`src/rtl/pipe_pkg.sv`:
```
// rtl/pipe_pkg.sv - shared types and match helpers for the pipeline hazard controller
package pipe_pkg;

    localparam int SLOT_AW = 5;
    localparam logic [SLOT_AW-1:0] REG_ZERO = '0;

    typedef enum logic [1:0] {
        FWD_RF  = 2'b00,
        FWD_WB  = 2'b01,
        FWD_MEM = 2'b10
    } fwd_sel_t;

    typedef struct packed {
        logic               valid;
        logic [SLOT_AW-1:0] dst;
        logic [SLOT_AW-1:0] rs;
        logic [SLOT_AW-1:0] rt;
        logic               useRs;
        logic               useRt;
        logic               regWrite;
        logic               memRead;
        logic               memWrite;
    } shadow_slot_t;

    // r0 is hardwired to zero, so a producer targeting it never creates a dependency.
    function automatic logic hazardMatch(input shadow_slot_t s, input logic [SLOT_AW-1:0] src,
                                         input logic useSrc);
        return useSrc && s.valid && s.regWrite && (s.dst != REG_ZERO) && (s.dst == src);
    endfunction

    // A load still in MEM has no data yet, so only WB may satisfy it.
    function automatic fwd_sel_t fwdSelect(input shadow_slot_t memS, input shadow_slot_t wbS,
                                           input logic [SLOT_AW-1:0] src, input logic useSrc);
        if (hazardMatch(memS, src, useSrc) && !memS.memRead) begin
            return FWD_MEM;
        end
        if (hazardMatch(wbS, src, useSrc)) begin
            return FWD_WB;
        end
        return FWD_RF;
    endfunction

endpackage

```
`src/rtl/hazard_shadow_slot.sv`:
```
// rtl/hazard_shadow_slot.sv - one shadow pipeline register tracking register-use info of a stage
module hazard_shadow_slot
    import pipe_pkg::*;
(
    input  logic         clk,
    input  logic         reset,
    input  logic         en,
    input  logic         flush,
    input  shadow_slot_t d,
    output shadow_slot_t q
);

    always_ff @(posedge clk or negedge reset) begin
        if (!reset) begin
            q <= '0;
        end else if (flush) begin
            q <= '0;
        end else if (en) begin
            q <= d;
        end
    end

endmodule

```
`src/rtl/pipe_hazard_ctrl.sv`:
```
// rtl/pipe_hazard_ctrl.sv - stall, flush, memory-wait and forwarding control for the 5-stage pipeline
module pipe_hazard_ctrl
    import pipe_pkg::*;
#(
    parameter int REG_AW  = 5,
    parameter int MEM_LAT = 1,
    parameter int FWD_EN  = 1
) (
    input  logic              clk,
    input  logic              reset,
    input  logic              id_valid,
    input  logic [REG_AW-1:0] id_rs,
    input  logic [REG_AW-1:0] id_rt,
    input  logic              id_use_rs,
    input  logic              id_use_rt,
    input  logic [REG_AW-1:0] id_dst,
    input  logic              id_regwrite,
    input  logic              id_memread,
    input  logic              id_memwrite,
    input  logic              redirect_mem,
    output logic              pc_en,
    output logic              ifid_en,
    output logic              idex_en,
    output logic              exmem_en,
    output logic              memwb_en,
    output logic              ifid_flush,
    output logic              idex_flush,
    output logic              exmem_flush,
    output logic              memwb_flush,
    output logic [1:0]        fwd_a,
    output logic [1:0]        fwd_b,
    output logic              mem_busy
);

    localparam int CNT_W = (MEM_LAT > 1) ? $clog2(MEM_LAT) : 1;

    shadow_slot_t       idSlot;
    shadow_slot_t       exSlot;
    shadow_slot_t       memSlot;
    shadow_slot_t       wbSlot;
    logic [SLOT_AW-1:0] idRs;
    logic [SLOT_AW-1:0] idRt;
    logic [CNT_W-1:0]   waitCnt;
    logic               memBusy;
    logic               memEnter;
    logic               dataStall;
    fwd_sel_t           fwdA;
    fwd_sel_t           fwdB;

    assign idRs = SLOT_AW'(id_rs);
    assign idRt = SLOT_AW'(id_rt);

    always_comb begin
        idSlot          = '0;
        idSlot.valid    = id_valid;
        idSlot.dst      = SLOT_AW'(id_dst);
        idSlot.rs       = idRs;
        idSlot.rt       = idRt;
        idSlot.useRs    = id_use_rs;
        idSlot.useRt    = id_use_rt;
        idSlot.regWrite = id_regwrite;
        idSlot.memRead  = id_memread;
        idSlot.memWrite = id_memwrite;
    end

    hazard_shadow_slot uExSlot (
        .clk   (clk),
        .reset (reset),
        .en    (idex_en),
        .flush (idex_flush),
        .d     (idSlot),
        .q     (exSlot)
    );

    hazard_shadow_slot uMemSlot (
        .clk   (clk),
        .reset (reset),
        .en    (exmem_en),
        .flush (exmem_flush),
        .d     (exSlot),
        .q     (memSlot)
    );

    hazard_shadow_slot uWbSlot (
        .clk   (clk),
        .reset (reset),
        .en    (memwb_en),
        .flush (memwb_flush),
        .d     (memSlot),
        .q     (wbSlot)
    );

    // Without forwarding every in-flight producer blocks; with it only a load one stage ahead does.
    always_comb begin
        dataStall = 1'b0;
        if (id_valid) begin
            if (FWD_EN != 0) begin
                dataStall = exSlot.memRead &&
                            (hazardMatch(exSlot, idRs, id_use_rs) || hazardMatch(exSlot, idRt, id_use_rt));
            end else begin
                dataStall = hazardMatch(exSlot, idRs, id_use_rs)  || hazardMatch(exSlot, idRt, id_use_rt)  ||
                            hazardMatch(memSlot, idRs, id_use_rs) || hazardMatch(memSlot, idRt, id_use_rt) ||
                            hazardMatch(wbSlot, idRs, id_use_rs)  || hazardMatch(wbSlot, idRt, id_use_rt);
            end
        end
    end

    assign memBusy = (waitCnt != '0);

    always_comb begin
        pc_en       = 1'b1;
        ifid_en     = 1'b1;
        idex_en     = 1'b1;
        exmem_en    = 1'b1;
        memwb_en    = 1'b1;
        ifid_flush  = 1'b0;
        idex_flush  = 1'b0;
        exmem_flush = 1'b0;
        memwb_flush = 1'b0;
        if (reset) begin
            if (memBusy) begin
                pc_en       = 1'b0;
                ifid_en     = 1'b0;
                idex_en     = 1'b0;
                exmem_en    = 1'b0;
                memwb_flush = 1'b1;
            end else if (redirect_mem) begin
                ifid_flush  = 1'b1;
                idex_flush  = 1'b1;
                exmem_flush = 1'b1;
            end else if (dataStall) begin
                pc_en      = 1'b0;
                ifid_en    = 1'b0;
                idex_flush = 1'b1;
            end
        end
    end

    assign mem_busy = memBusy;

    // The access occupies MEM for MEM_LAT cycles: the entry cycle plus MEM_LAT-1 frozen ones.
    assign memEnter = (MEM_LAT > 1) && exmem_en && !exmem_flush && exSlot.valid &&
                      (exSlot.memRead || exSlot.memWrite);

    always_ff @(posedge clk or negedge reset) begin
        if (!reset) begin
            waitCnt <= '0;
        end else if (memBusy) begin
            waitCnt <= waitCnt - CNT_W'(1);
        end else if (memEnter) begin
            waitCnt <= CNT_W'(MEM_LAT - 1);
        end
    end

    always_comb begin
        fwdA = FWD_RF;
        fwdB = FWD_RF;
        if (FWD_EN != 0) begin
            fwdA = fwdSelect(memSlot, wbSlot, exSlot.rs, exSlot.valid && exSlot.useRs);
            fwdB = fwdSelect(memSlot, wbSlot, exSlot.rt, exSlot.valid && exSlot.useRt);
        end
    end

    assign fwd_a = fwdA;
    assign fwd_b = fwdB;

    illegalRedirect: assert property (@(posedge clk) disable iff (!reset) !(redirect_mem && memBusy));

endmodule

```
`config.mk`:
```
export PLATFORM = asap7
export DESIGN_NAME = pipe_hazard_ctrl
export DESIGN_NICKNAME = d
export VERILOG_FILES = /design/src/rtl/pipe_pkg.sv /design/src/rtl/hazard_shadow_slot.sv /design/src/rtl/pipe_hazard_ctrl.sv
export SDC_FILE = /design/constraint.sdc
export NUM_CORES = 1
export LEC_CHECK = 0
export ABC_AREA = 1
export BUFFER_PORTS_ARGS = -buffer_cell BUFx4_ASAP7_75t_R
export CORE_MARGIN = 2.5
export CORE_UTILIZATION = 62
export CORNER = TC
export DETAILED_ROUTE_END_ITERATION = 7
export PLACE_DENSITY = 0.93
export SLEW_MARGIN = 30
export SYNTH_ARGS = -nofsm -noshare
export SYNTH_HDL_FRONTEND = slang
export SYNTH_HIERARCHICAL = 1
export SYNTH_MINIMUM_KEEP_SIZE = 0
export SYNTH_SLANG_ARGS = --single-unit
```
`constraint.sdc`:
```
# times in ps, capacitances in fF
create_clock -name clk -period 400 [get_ports clk]
set_input_delay 20 -clock clk [delete_from_list [all_inputs] [get_ports clk]]
set_output_delay 20 -clock clk [all_outputs]
set_load 2 [all_outputs]
```
==> flow_summary.ini, run 1 <==
[worst_setup_path]
critPathArrivalTime_ps = 340
worst-r2r-cell-count = 9
required_ps = 380
worstSetupEndpoint = idex_flush
r2r_start = uExSlot/q[18]
ff2ff_setup_slack_ps = 58
slowest_delay_ps = 62
crit_fanout = 9
r2r_end = uExSlot/q[4]
crit_chain = INVx1, XNOR2x1, NAND2x1, NOR2x1, AOI22x1, OAI21x1, BUFx4
critPathCaptureType = output port
cp_slowest_cell = DFFASRHQNx1
start_kind = flop
critPathLaunch = uExSlot/q[18]
critPathKind = reg2out

[timing]
rsz0062_at_grt = no
setup_viol = 0
drv_slew = 0
setup_tns_ps = 0
fmax_mhz = 2776
skew_ps = 6.056
whs_ps = 4.607
post-route-period-util_pct = 90.05
relSlewSlack_pct = 52.79
fin_crit_ps = 360.2
hold_violations = 0
worst_pin_slew_ps = 151.1

[power]
peakVddDrop_mv = 1.641
p_seq_share_pct = 32.4
finalPower_mw = 0.2514
p_sw_share_pct = 40.56
p_sw_mw = 0.1020
p_per_area_nw_per_um2 = 4878
p_int_mw = 0.1494
p_comb_share_pct = 40.4
p_leak_nw = 35.50
clock_power_share_pct = 27.2

[floorplanning]
die_w_microns = 13.57
fp-row-count = 31
die-height_microns = 13.57
initial_core_util_pct = 63.82
fp.dieArea_sq_um = 184.2
ios = 38
core-area_sq_um = 71.41

[run]
max_cap_violations = 0

[clocking]
cts_sinks = 35
cts_tree = done
post_cts_resized = 0
ctsRootBufferMaster = BUFx2
h-tree-depth = 2
clk_pin_slew_worst_paths_ps = 36
cts.path.max_buffers = 2
cts_buffers = 5
insertion_delay_ps = 54

[drt]
drt-total-wl_microns = 826
m3_length_microns = 441
wl_m4_microns = 93
first_pass_iters = 4
vias = 2804
wl_m2_microns = 264
drtIter0Drc = 63
antenna_left = 0
routed_via_density = 5.793
wl_per_cell_microns = 1.707
drc = 0

[layout]
final_cell_mix = INVx1, NAND2x1, TIEHIx1, NAND2x2, DFFASRHQNx1
antennaDiodeCount = 0
drive_gt1_share_pct = 32.46
utilization_pct = 72.17
syn2layout_area_growth_pct = 13.08
fin_nets = 445
fin_cells = 484

[synthesis]
synth_area_sq_um = 45.58
synth_area_per_cell_sq_um = 0.1317
synthCells = 346
yosys_warnings = 35

[min_path]
hold_path_class = in2reg

[global_route]
grt_use_m3_pct = 12.76
busiest_layer = M3
use_m4_pct = 2.787
first_global_vias = 2763
overflow = 0
grt_pass1_wl_microns = 1378
grt_usage_pct = 5.776
grt_max_degree = 36
use_m2_pct = 10.99

[placement]
gp_congestion = 0.5485
dp_hpwl_microns = 651.4
dp_cells = 455
io_buffers = 31

[run_status]
status = finished, final reports clean
==> critical path: cells and delay by family, from the launching register on <==
family,cells,cell delay (ps)
and+or+nand+nor,2,28
AOI/OAI and AO/OA,2,52
xor gates and xnor gates,1,41
buffers and inverters,2,101
DFF,1,62
==> layout make-up <==
cell class | instances | area (sq um)
multi-input combinational | 212 | 25.70
fill | 336 | 19.87
clock inverter | 1 | 0.07290
tie | 46 | 2.012
clock buffer | 7 | 0.7436
sequential | 35 | 13.27
inverter | 68 | 3.149
timing repair buffer | 53 | 4.782
tap | 62 | 1.808
==> worst min path at each step <==
stage             start             to  slack (ps)  depth (start not counted)
5_1_grt        id_rs[3]  uExSlot/q[13]           2                          3
2_1_floorplan     reset  uExSlot/q[10]          -1                          0
6_report       id_rs[3]  uExSlot/q[13]           5                          3
3_3_place_gp      reset  uWbSlot/q[20]          41                          1
4_1_cts        id_rt[3]   uExSlot/q[8]         0.3                          3
3_5_place_dp      reset  uWbSlot/q[20]          41                          1
==> state kept, by name, summed over array words and instances, names as in the netlist <==
signal and count:
uExSlot/q 20, uMemSlot/q 8, uWbSlot/q 7
==> power by group through the flow <==
stage / Combinational (mW) / Clock, mW / Sequential [mW]
after floorplan: 0.0885 / 0 / 0.0836
after global placement: 0.0951 / 0 / 0.0836
after detailed placement: 0.0965 / 0 / 0.0839
after CTS: 0.0999 / 0.0685 / 0.0814
after global routing: 0.107 / 0.0716 / 0.0817
final: 0.102 / 0.0684 / 0.0814
==> stage by stage <==
step,setup slack [ps],cell area (sq um)
after global placement,68.26,49.19
after CTS,39.78,51.32
after floorplan,99.13,47.37
final,39.79,51.54
after global routing,26.54,51.54
after detailed placement,64.08,49.19
==> timing repair <==
action	CTS	global route
hold buffers	18	3
endpoints found under the hold margin	51	3
setup buffers	0	0
==> routing by layer <==
| layer | vias to the layer above | share of wire, % |
|---|---|---|
| M2 | 1515 | 32 |
| M1 | 1126 | - |
| M6 | 0 | 0 |
| M5 | 0 | 3.3 |
| M4 | 23 | 11 |
| M7 | - | 0 |
| M3 | 140 | 53 |
No activity file was read; power rests on OpenSTA's default activity.
==> run 2: changes to the inputs <==
Settings changed: MAX_ROUTING_LAYER set to M5, PLACE_DENSITY 0.93 to 0.84.
==> run 2 against run 1 <==
  * Clock skew fell by 2.0 ps
  * Routed wire length fell by 3.4%
  * Sequential cell count did not move
  * Core utilization rose by 0.082 points
  * Largest power group unchanged
  * Non-clock buffer count rose by 2
  * Maximum frequency fell by 5.4%
  * Register-to-register slack improved by 25 ps
  * Via count fell by 1.1%
  * Clock power fell by 9.8%
  * Cell count rose by 0.41%
  * Sequential share of layout area barely moved
==> flow_summary.ini, run 2 (same netlist as run 1, synthesis figures left out) <==
[global_route]
first_global_vias = 2701
grt_usage_pct = 7.154
overflow = 0
grt_max_degree = 32
grt_pass1_wl_microns = 1300

[worst_setup_path]
critPathKind = reg2out
worst-r2r-cell-count = 9
critPathCaptureType = output port
cp_slowest_cell = DFFASRHQNx1
slowest_delay_ps = 60
required_ps = 380
critPathArrivalTime_ps = 361
crit_chain = INVx1, XNOR2x1, NAND2x1, NOR2x1, AOI22x1, OAI21x1, BUFx3, BUFx4
crit_fanout = 11
start_kind = flop

[clocking]
insertion_delay_ps = 51
clk_pin_slew_worst_paths_ps = 31
cts_tree = done
cts_sinks = 35
post-cts-setup-buffer-count = 0
cts_buffers = 5
ctsRootBufferMaster = BUFx2
h-tree-depth = 2
cts.path.max_buffers = 2

[timing]
fin_crit_ps = 380.9
setup_slack_ps = 19.09
post-route-period-util_pct = 95.23
setup_tns_ps = 0
fmax_mhz = 2625
whs_ps = 3.291
skew_ps = 4.049
worst_pin_slew_ps = 117.5
relSlewSlack_pct = 63.28
rsz0062_at_grt = no
drv_slew = 0
hold_violations = 0
setup_viol = 0

[drt]
drc = 0
drtIter0Drc = 90
drt-total-wl_microns = 798
first_pass_iters = 4
wl_m2_microns = 266
wl_m4_microns = 97
m3_length_microns = 402
antenna_left = 0
vias = 2774
wl_per_cell_microns = 1.642
routed_via_density = 5.708

[layout]
design_area_sq_um = 51.60
final_cell_mix = INVx1, NAND2x1, TIEHIx1, NAND2x2, DFFASRHQNx1
fillers = 372
largest_reg_flops = 20
top_regs = uExSlot/q: 20 flops, uMemSlot/q: 8 flops, uWbSlot/q: 7 flops
antennaDiodeCount = 0
fin_nets = 447
syn2layout_area_growth_pct = 13.21
drive_gt1_share_pct = 32.78
fin_cells = 486
regMostFlops = uExSlot/q

[power]
p_leak_nw = 35.49
peakVddDrop_mv = 1.533
clock_power_share_pct = 25.2
p_sw_mw = 0.09922
p_sw_share_pct = 40.58
p_per_area_nw_per_um2 = 4739
p_seq_share_pct = 33.3
p_comb_share_pct = 41.5
p_int_mw = 0.1453

[floorplanning]
initial_core_util_pct = 63.82
die-height_microns = 13.57
core-area_sq_um = 71.41
fp.dieArea_sq_um = 184.2
fp-row-count = 31
ios = 38
die_w_microns = 13.57

[placement]
dpl-instance-area_sq_um = 49.28
dp_cells = 456
place_ws_ps = 80.16
io_buffers = 31
dp_hpwl_microns = 628.8
gp_congestion = 0.6011

[run_status]
status = finished, final reports clean

[run]
max_cap_violations = 0

[min_path]
hold_path_class = in2reg
hold-path-cell-count = 3
run 2: cell count changes in the layout (fill, tap and decap cells not counted):
cell / previous run / this run
INVx3: 3 / 2
BUFx8: 1 / 0
BUFx3: 1 / 2
BUFx2: 26 / 29
run 2: power by group through the flow:
| stage | combinational, mW | sequential, mW | clock (mW) |
|---|---|---|---|
| floorplan | 0.0885 | 0.0836 | 0 |
| global placement | 0.0956 | 0.0836 | 0 |
| detailed placement | 0.0966 | 0.0838 | 0 |
| CTS | 0.100 | 0.0815 | 0.0623 |
| global route | 0.107 | 0.0817 | 0.0652 |
| finish | 0.101 | 0.0814 | 0.0617 |
run 2: layer usage:
metal / up-vias / global-route usage (%) / share of wire [%]
M5: 0 / 1.887 / 4.0
M2: 1480 / 11.22 / 33
M7: - / - / 0
M3: 142 / 11.19 / 50
M1: 1126 / - / -
M6: 0 / - / 0
M4: 26 / 2.395 / 12
run 2: repair_timing:
action | 4_1_cts | 5_1_grt
hold buffers | 21 | 1
endpoints found under the hold margin | 22 | 1
gates resized for setup | 0 | 0
run 2: final cells by class:
type                            count  area, sq um  area share [%]
Sequential cell                    35        13.27           25.71
Tie cell                           46        2.012           3.899
Clock buffer                        8       0.7144           1.385
Tap cell                           62        1.808           3.504
Timing Repair Buffer               55        4.943           9.579
Multi-Input combinational cell    212        25.70           49.82
Inverter                           68        3.149           6.103
run 2: final timing paths:
kind | start | endpoint | slack (ps)
worst max register to register | uExSlot/q[15] | uExSlot/q[9] | 83
min in group asynchronous | reset | uExSlot/q[6] | 14
max in group asynchronous | reset | uMemSlot/q[1] | 336
worst min-delay path | id_rs[3] | uExSlot/q[13] | 3
worst max-delay path | uExSlot/q[18] | idex_flush | 19
worst min register to register | uMemSlot/q[2] | uWbSlot/q[2] | 84
run 2: worst max-delay path, delay by kind of cell, from the launching register on:
| kind | cells | cell delay [ps] |
|---|---|---|
| xor gates and xnor gates | 1 | 41 |
| DFF | 1 | 60 |
| buffers and inverters | 3 | 138 |
| and+or+nand+nor | 2 | 27 |
| AOI/OAI and AO/OA | 2 | 39 |
run 2: per-stage QoR:
step / power, mW / utilization, %
after floorplan: 0.1721 / -
after global placement: 0.1793 / 69.01
after detailed placement: 0.1804 / 69.01
after CTS: 0.2440 / 72.15
after global routing: 0.2537 / 72.25
final: 0.2445 / 72.25
==> run 3: changes to the inputs <==
Settings changed: ABC_AREA 1 to 0, CORE_UTILIZATION 62 to 61, PLACE_DENSITY 0.84 to 0.83.
==> run 3 against run 2 <==
  * Routed wire length decreased by 13%
  * Non-clock buffer count decreased by 1
  * Register-to-register slack got worse by 14 ps
  * Cell count decreased by 14%
  * Largest cell class unchanged
  * Sequential cell count unchanged
  * Maximum frequency increased by 7.7%
  * Highest routed layer unchanged
  * Clock-buffer cell count unchanged
  * Synthesized area decreased by 20%
==> flow_summary.ini, run 3 <==
[run_status]
status = finished, final reports clean

[power]
p_per_area_nw_per_um2 = 5148
p_sw_share_pct = 34.18
p_leak_nw = 29.65
peakVddDrop_mv = 1.583
p_int_mw = 0.1453
finalPower_mw = 0.2208
p_sw_mw = 0.07548
p_comb_share_pct = 32.7
clock_power_share_pct = 29.6
p_seq_share_pct = 37.7

[synthesis]
yosys_warnings = 35
synthCells = 275
synth_area_sq_um = 36.41
synth_area_per_cell_sq_um = 0.1324

[worst_setup_path]
cp_slowest_cell = DFFASRHQNx1
crit_cells = 6
critPathLaunch = uExSlot/q[16]
path_buf_inv = 2
ff2ff_setup_slack_ps = 69
worstSetupEndpoint = idex_flush
r2r_end = uExSlot/q[12]
r2r_start = uExSlot/q[16]
worst-r2r-cell-count = 7
slowest_delay_ps = 66
crit_family = compound AO/OA/AOI/OAI gates
critPathKind = reg2out
required_ps = 380
start_kind = flop
critPathArrivalTime_ps = 334
critPathCaptureType = output port
crit_fanout = 10
crit_chain = INVx1, XNOR2x2, AND4x1, AO32x1, AO21x2, BUFx4

[layout]
syn2layout_area_growth_pct = 17.82
layout_commonest_cell = TIEHIx1
drive_gt1_share_pct = 33.43
fillers = 307
final_cell_mix = TIEHIx1, INVx1, NAND2x1
antennaDiodeCount = 0
largest_reg_flops = 20
fin_cells = 416
multiInputGateArea_sq_um = 17.90
top_regs = uExSlot/q: 20 flops, uMemSlot/q: 8 flops, uWbSlot/q: 7 flops
regMostFlops = uExSlot/q
utilization_pct = 76.73
fin_nets = 385
regArea_sq_um = 13.27

[timing]
setup_viol = 0
hold_violations = 0
post-route-period-util_pct = 88.44
fmax_mhz = 2827
rsz0062_at_grt = no
worst_pin_slew_ps = 157.8
drv_slew = 0
relSlewSlack_pct = 50.68
skew_ps = 4.224
setup_tns_ps = 0
fin_crit_ps = 353.7

[clocking]
clk_pin_slew_worst_paths_ps = 31
h-tree-depth = 2
ctsRootBufferMaster = BUFx2
insertion_delay_ps = 51
cts_tree = done
cts_sinks = 35
post-cts-setup-buffer-count = 0
cts.path.max_buffers = 2
cts_buffers = 5

[placement]
gp_congestion = 0.6451
dp_hpwl_microns = 533.5
dp_cells = 386
io_buffers = 31

[floorplanning]
die_w_microns = 12.73
core-area_sq_um = 55.90
ios = 38
die-height_microns = 12.73
fp.dieArea_sq_um = 161.9
initial_core_util_pct = 65.13
fp-row-count = 27

[min_path]
hold_path_class = in2reg

[global_route]
grt_max_degree = 36
grt_pass1_wl_microns = 1134
overflow = 0
first_global_vias = 2322
grt_usage_pct = 6.910

[drt]
vias = 2360
drtIter0Drc = 31
routed_via_density = 5.673
drc = 0
antenna_left = 0
first_pass_iters = 4
drt-total-wl_microns = 692
wl_per_cell_microns = 1.663

[run]
max_cap_violations = 0
[run 3: final cells by class]
cell class	instances	area share (%)
inverters	45	4.589
flip-flops and latches	35	30.93
clock buffers	8	1.835
tie cells	58	5.914
repair buffers	54	11.32
well taps	54	3.671
multi-input cells	162	41.74
[run 3: power by group through the flow]
stage	clock [mW]	sequential, mW	combinational [mW]
6_report	0.0653	0.0832	0.0723
5_1_grt	0.0691	0.0837	0.0760
4_1_cts	0.0660	0.0833	0.0711
3_5_place_dp	0	0.0856	0.0674
3_3_place_gp	0	0.0854	0.0667
2_1_floorplan	0	0.0848	0.0613
[run 3: tightest hold or removal path, stage by stage]
cell	delay (ps)
BUFx2	16
BUFx4	25
NAND2x1	11
AOI21x1	10
[run 3: how the worst min path moves through the flow]
stage	cells after the start	start	slack [ps]	end
6_report	4	id_valid	12	uExSlot/q[20]
5_1_grt	4	id_dst[3]	9	uExSlot/q[18]
4_1_cts	4	id_dst[3]	9	uExSlot/q[18]
3_5_place_dp	1	reset	40	uWbSlot/q[15]
3_3_place_gp	1	reset	39	uWbSlot/q[16]
2_1_floorplan	0	reset	-1	uExSlot/q[10]
[run 3: timing repair]
| item | CTS | global route |
|---|---|---|
| resized for setup | 0 | 0 |
| setup endpoints to repair | 0 | 0 |
| hold endpoints to repair | 55 | 0 |
| hold buffers | 22 | 0 |
[run 3: through the flow]
stage          hold WS [ps]  worst slack [ps]  area, sq um
2_1_floorplan        -1.163             105.3        38.72
3_3_place_gp          39.41             75.50        40.50
3_5_place_dp          40.43             73.56        40.50
4_1_cts               8.881             46.10        42.89
5_1_grt               9.347             32.26        42.89
6_report              11.62             46.26        42.89
[run 3: layer usage]
layer | wire, microns | global-route usage, % | share of wire [%]
M6 | 0 | - | 0
M4 | 70 | 2.576 | 10
M5 | 16 | 0.9913 | 2.3
M3 | 375 | 11.88 | 54
M7 | 0 | - | 0
M2 | 230 | 10.07 | 33
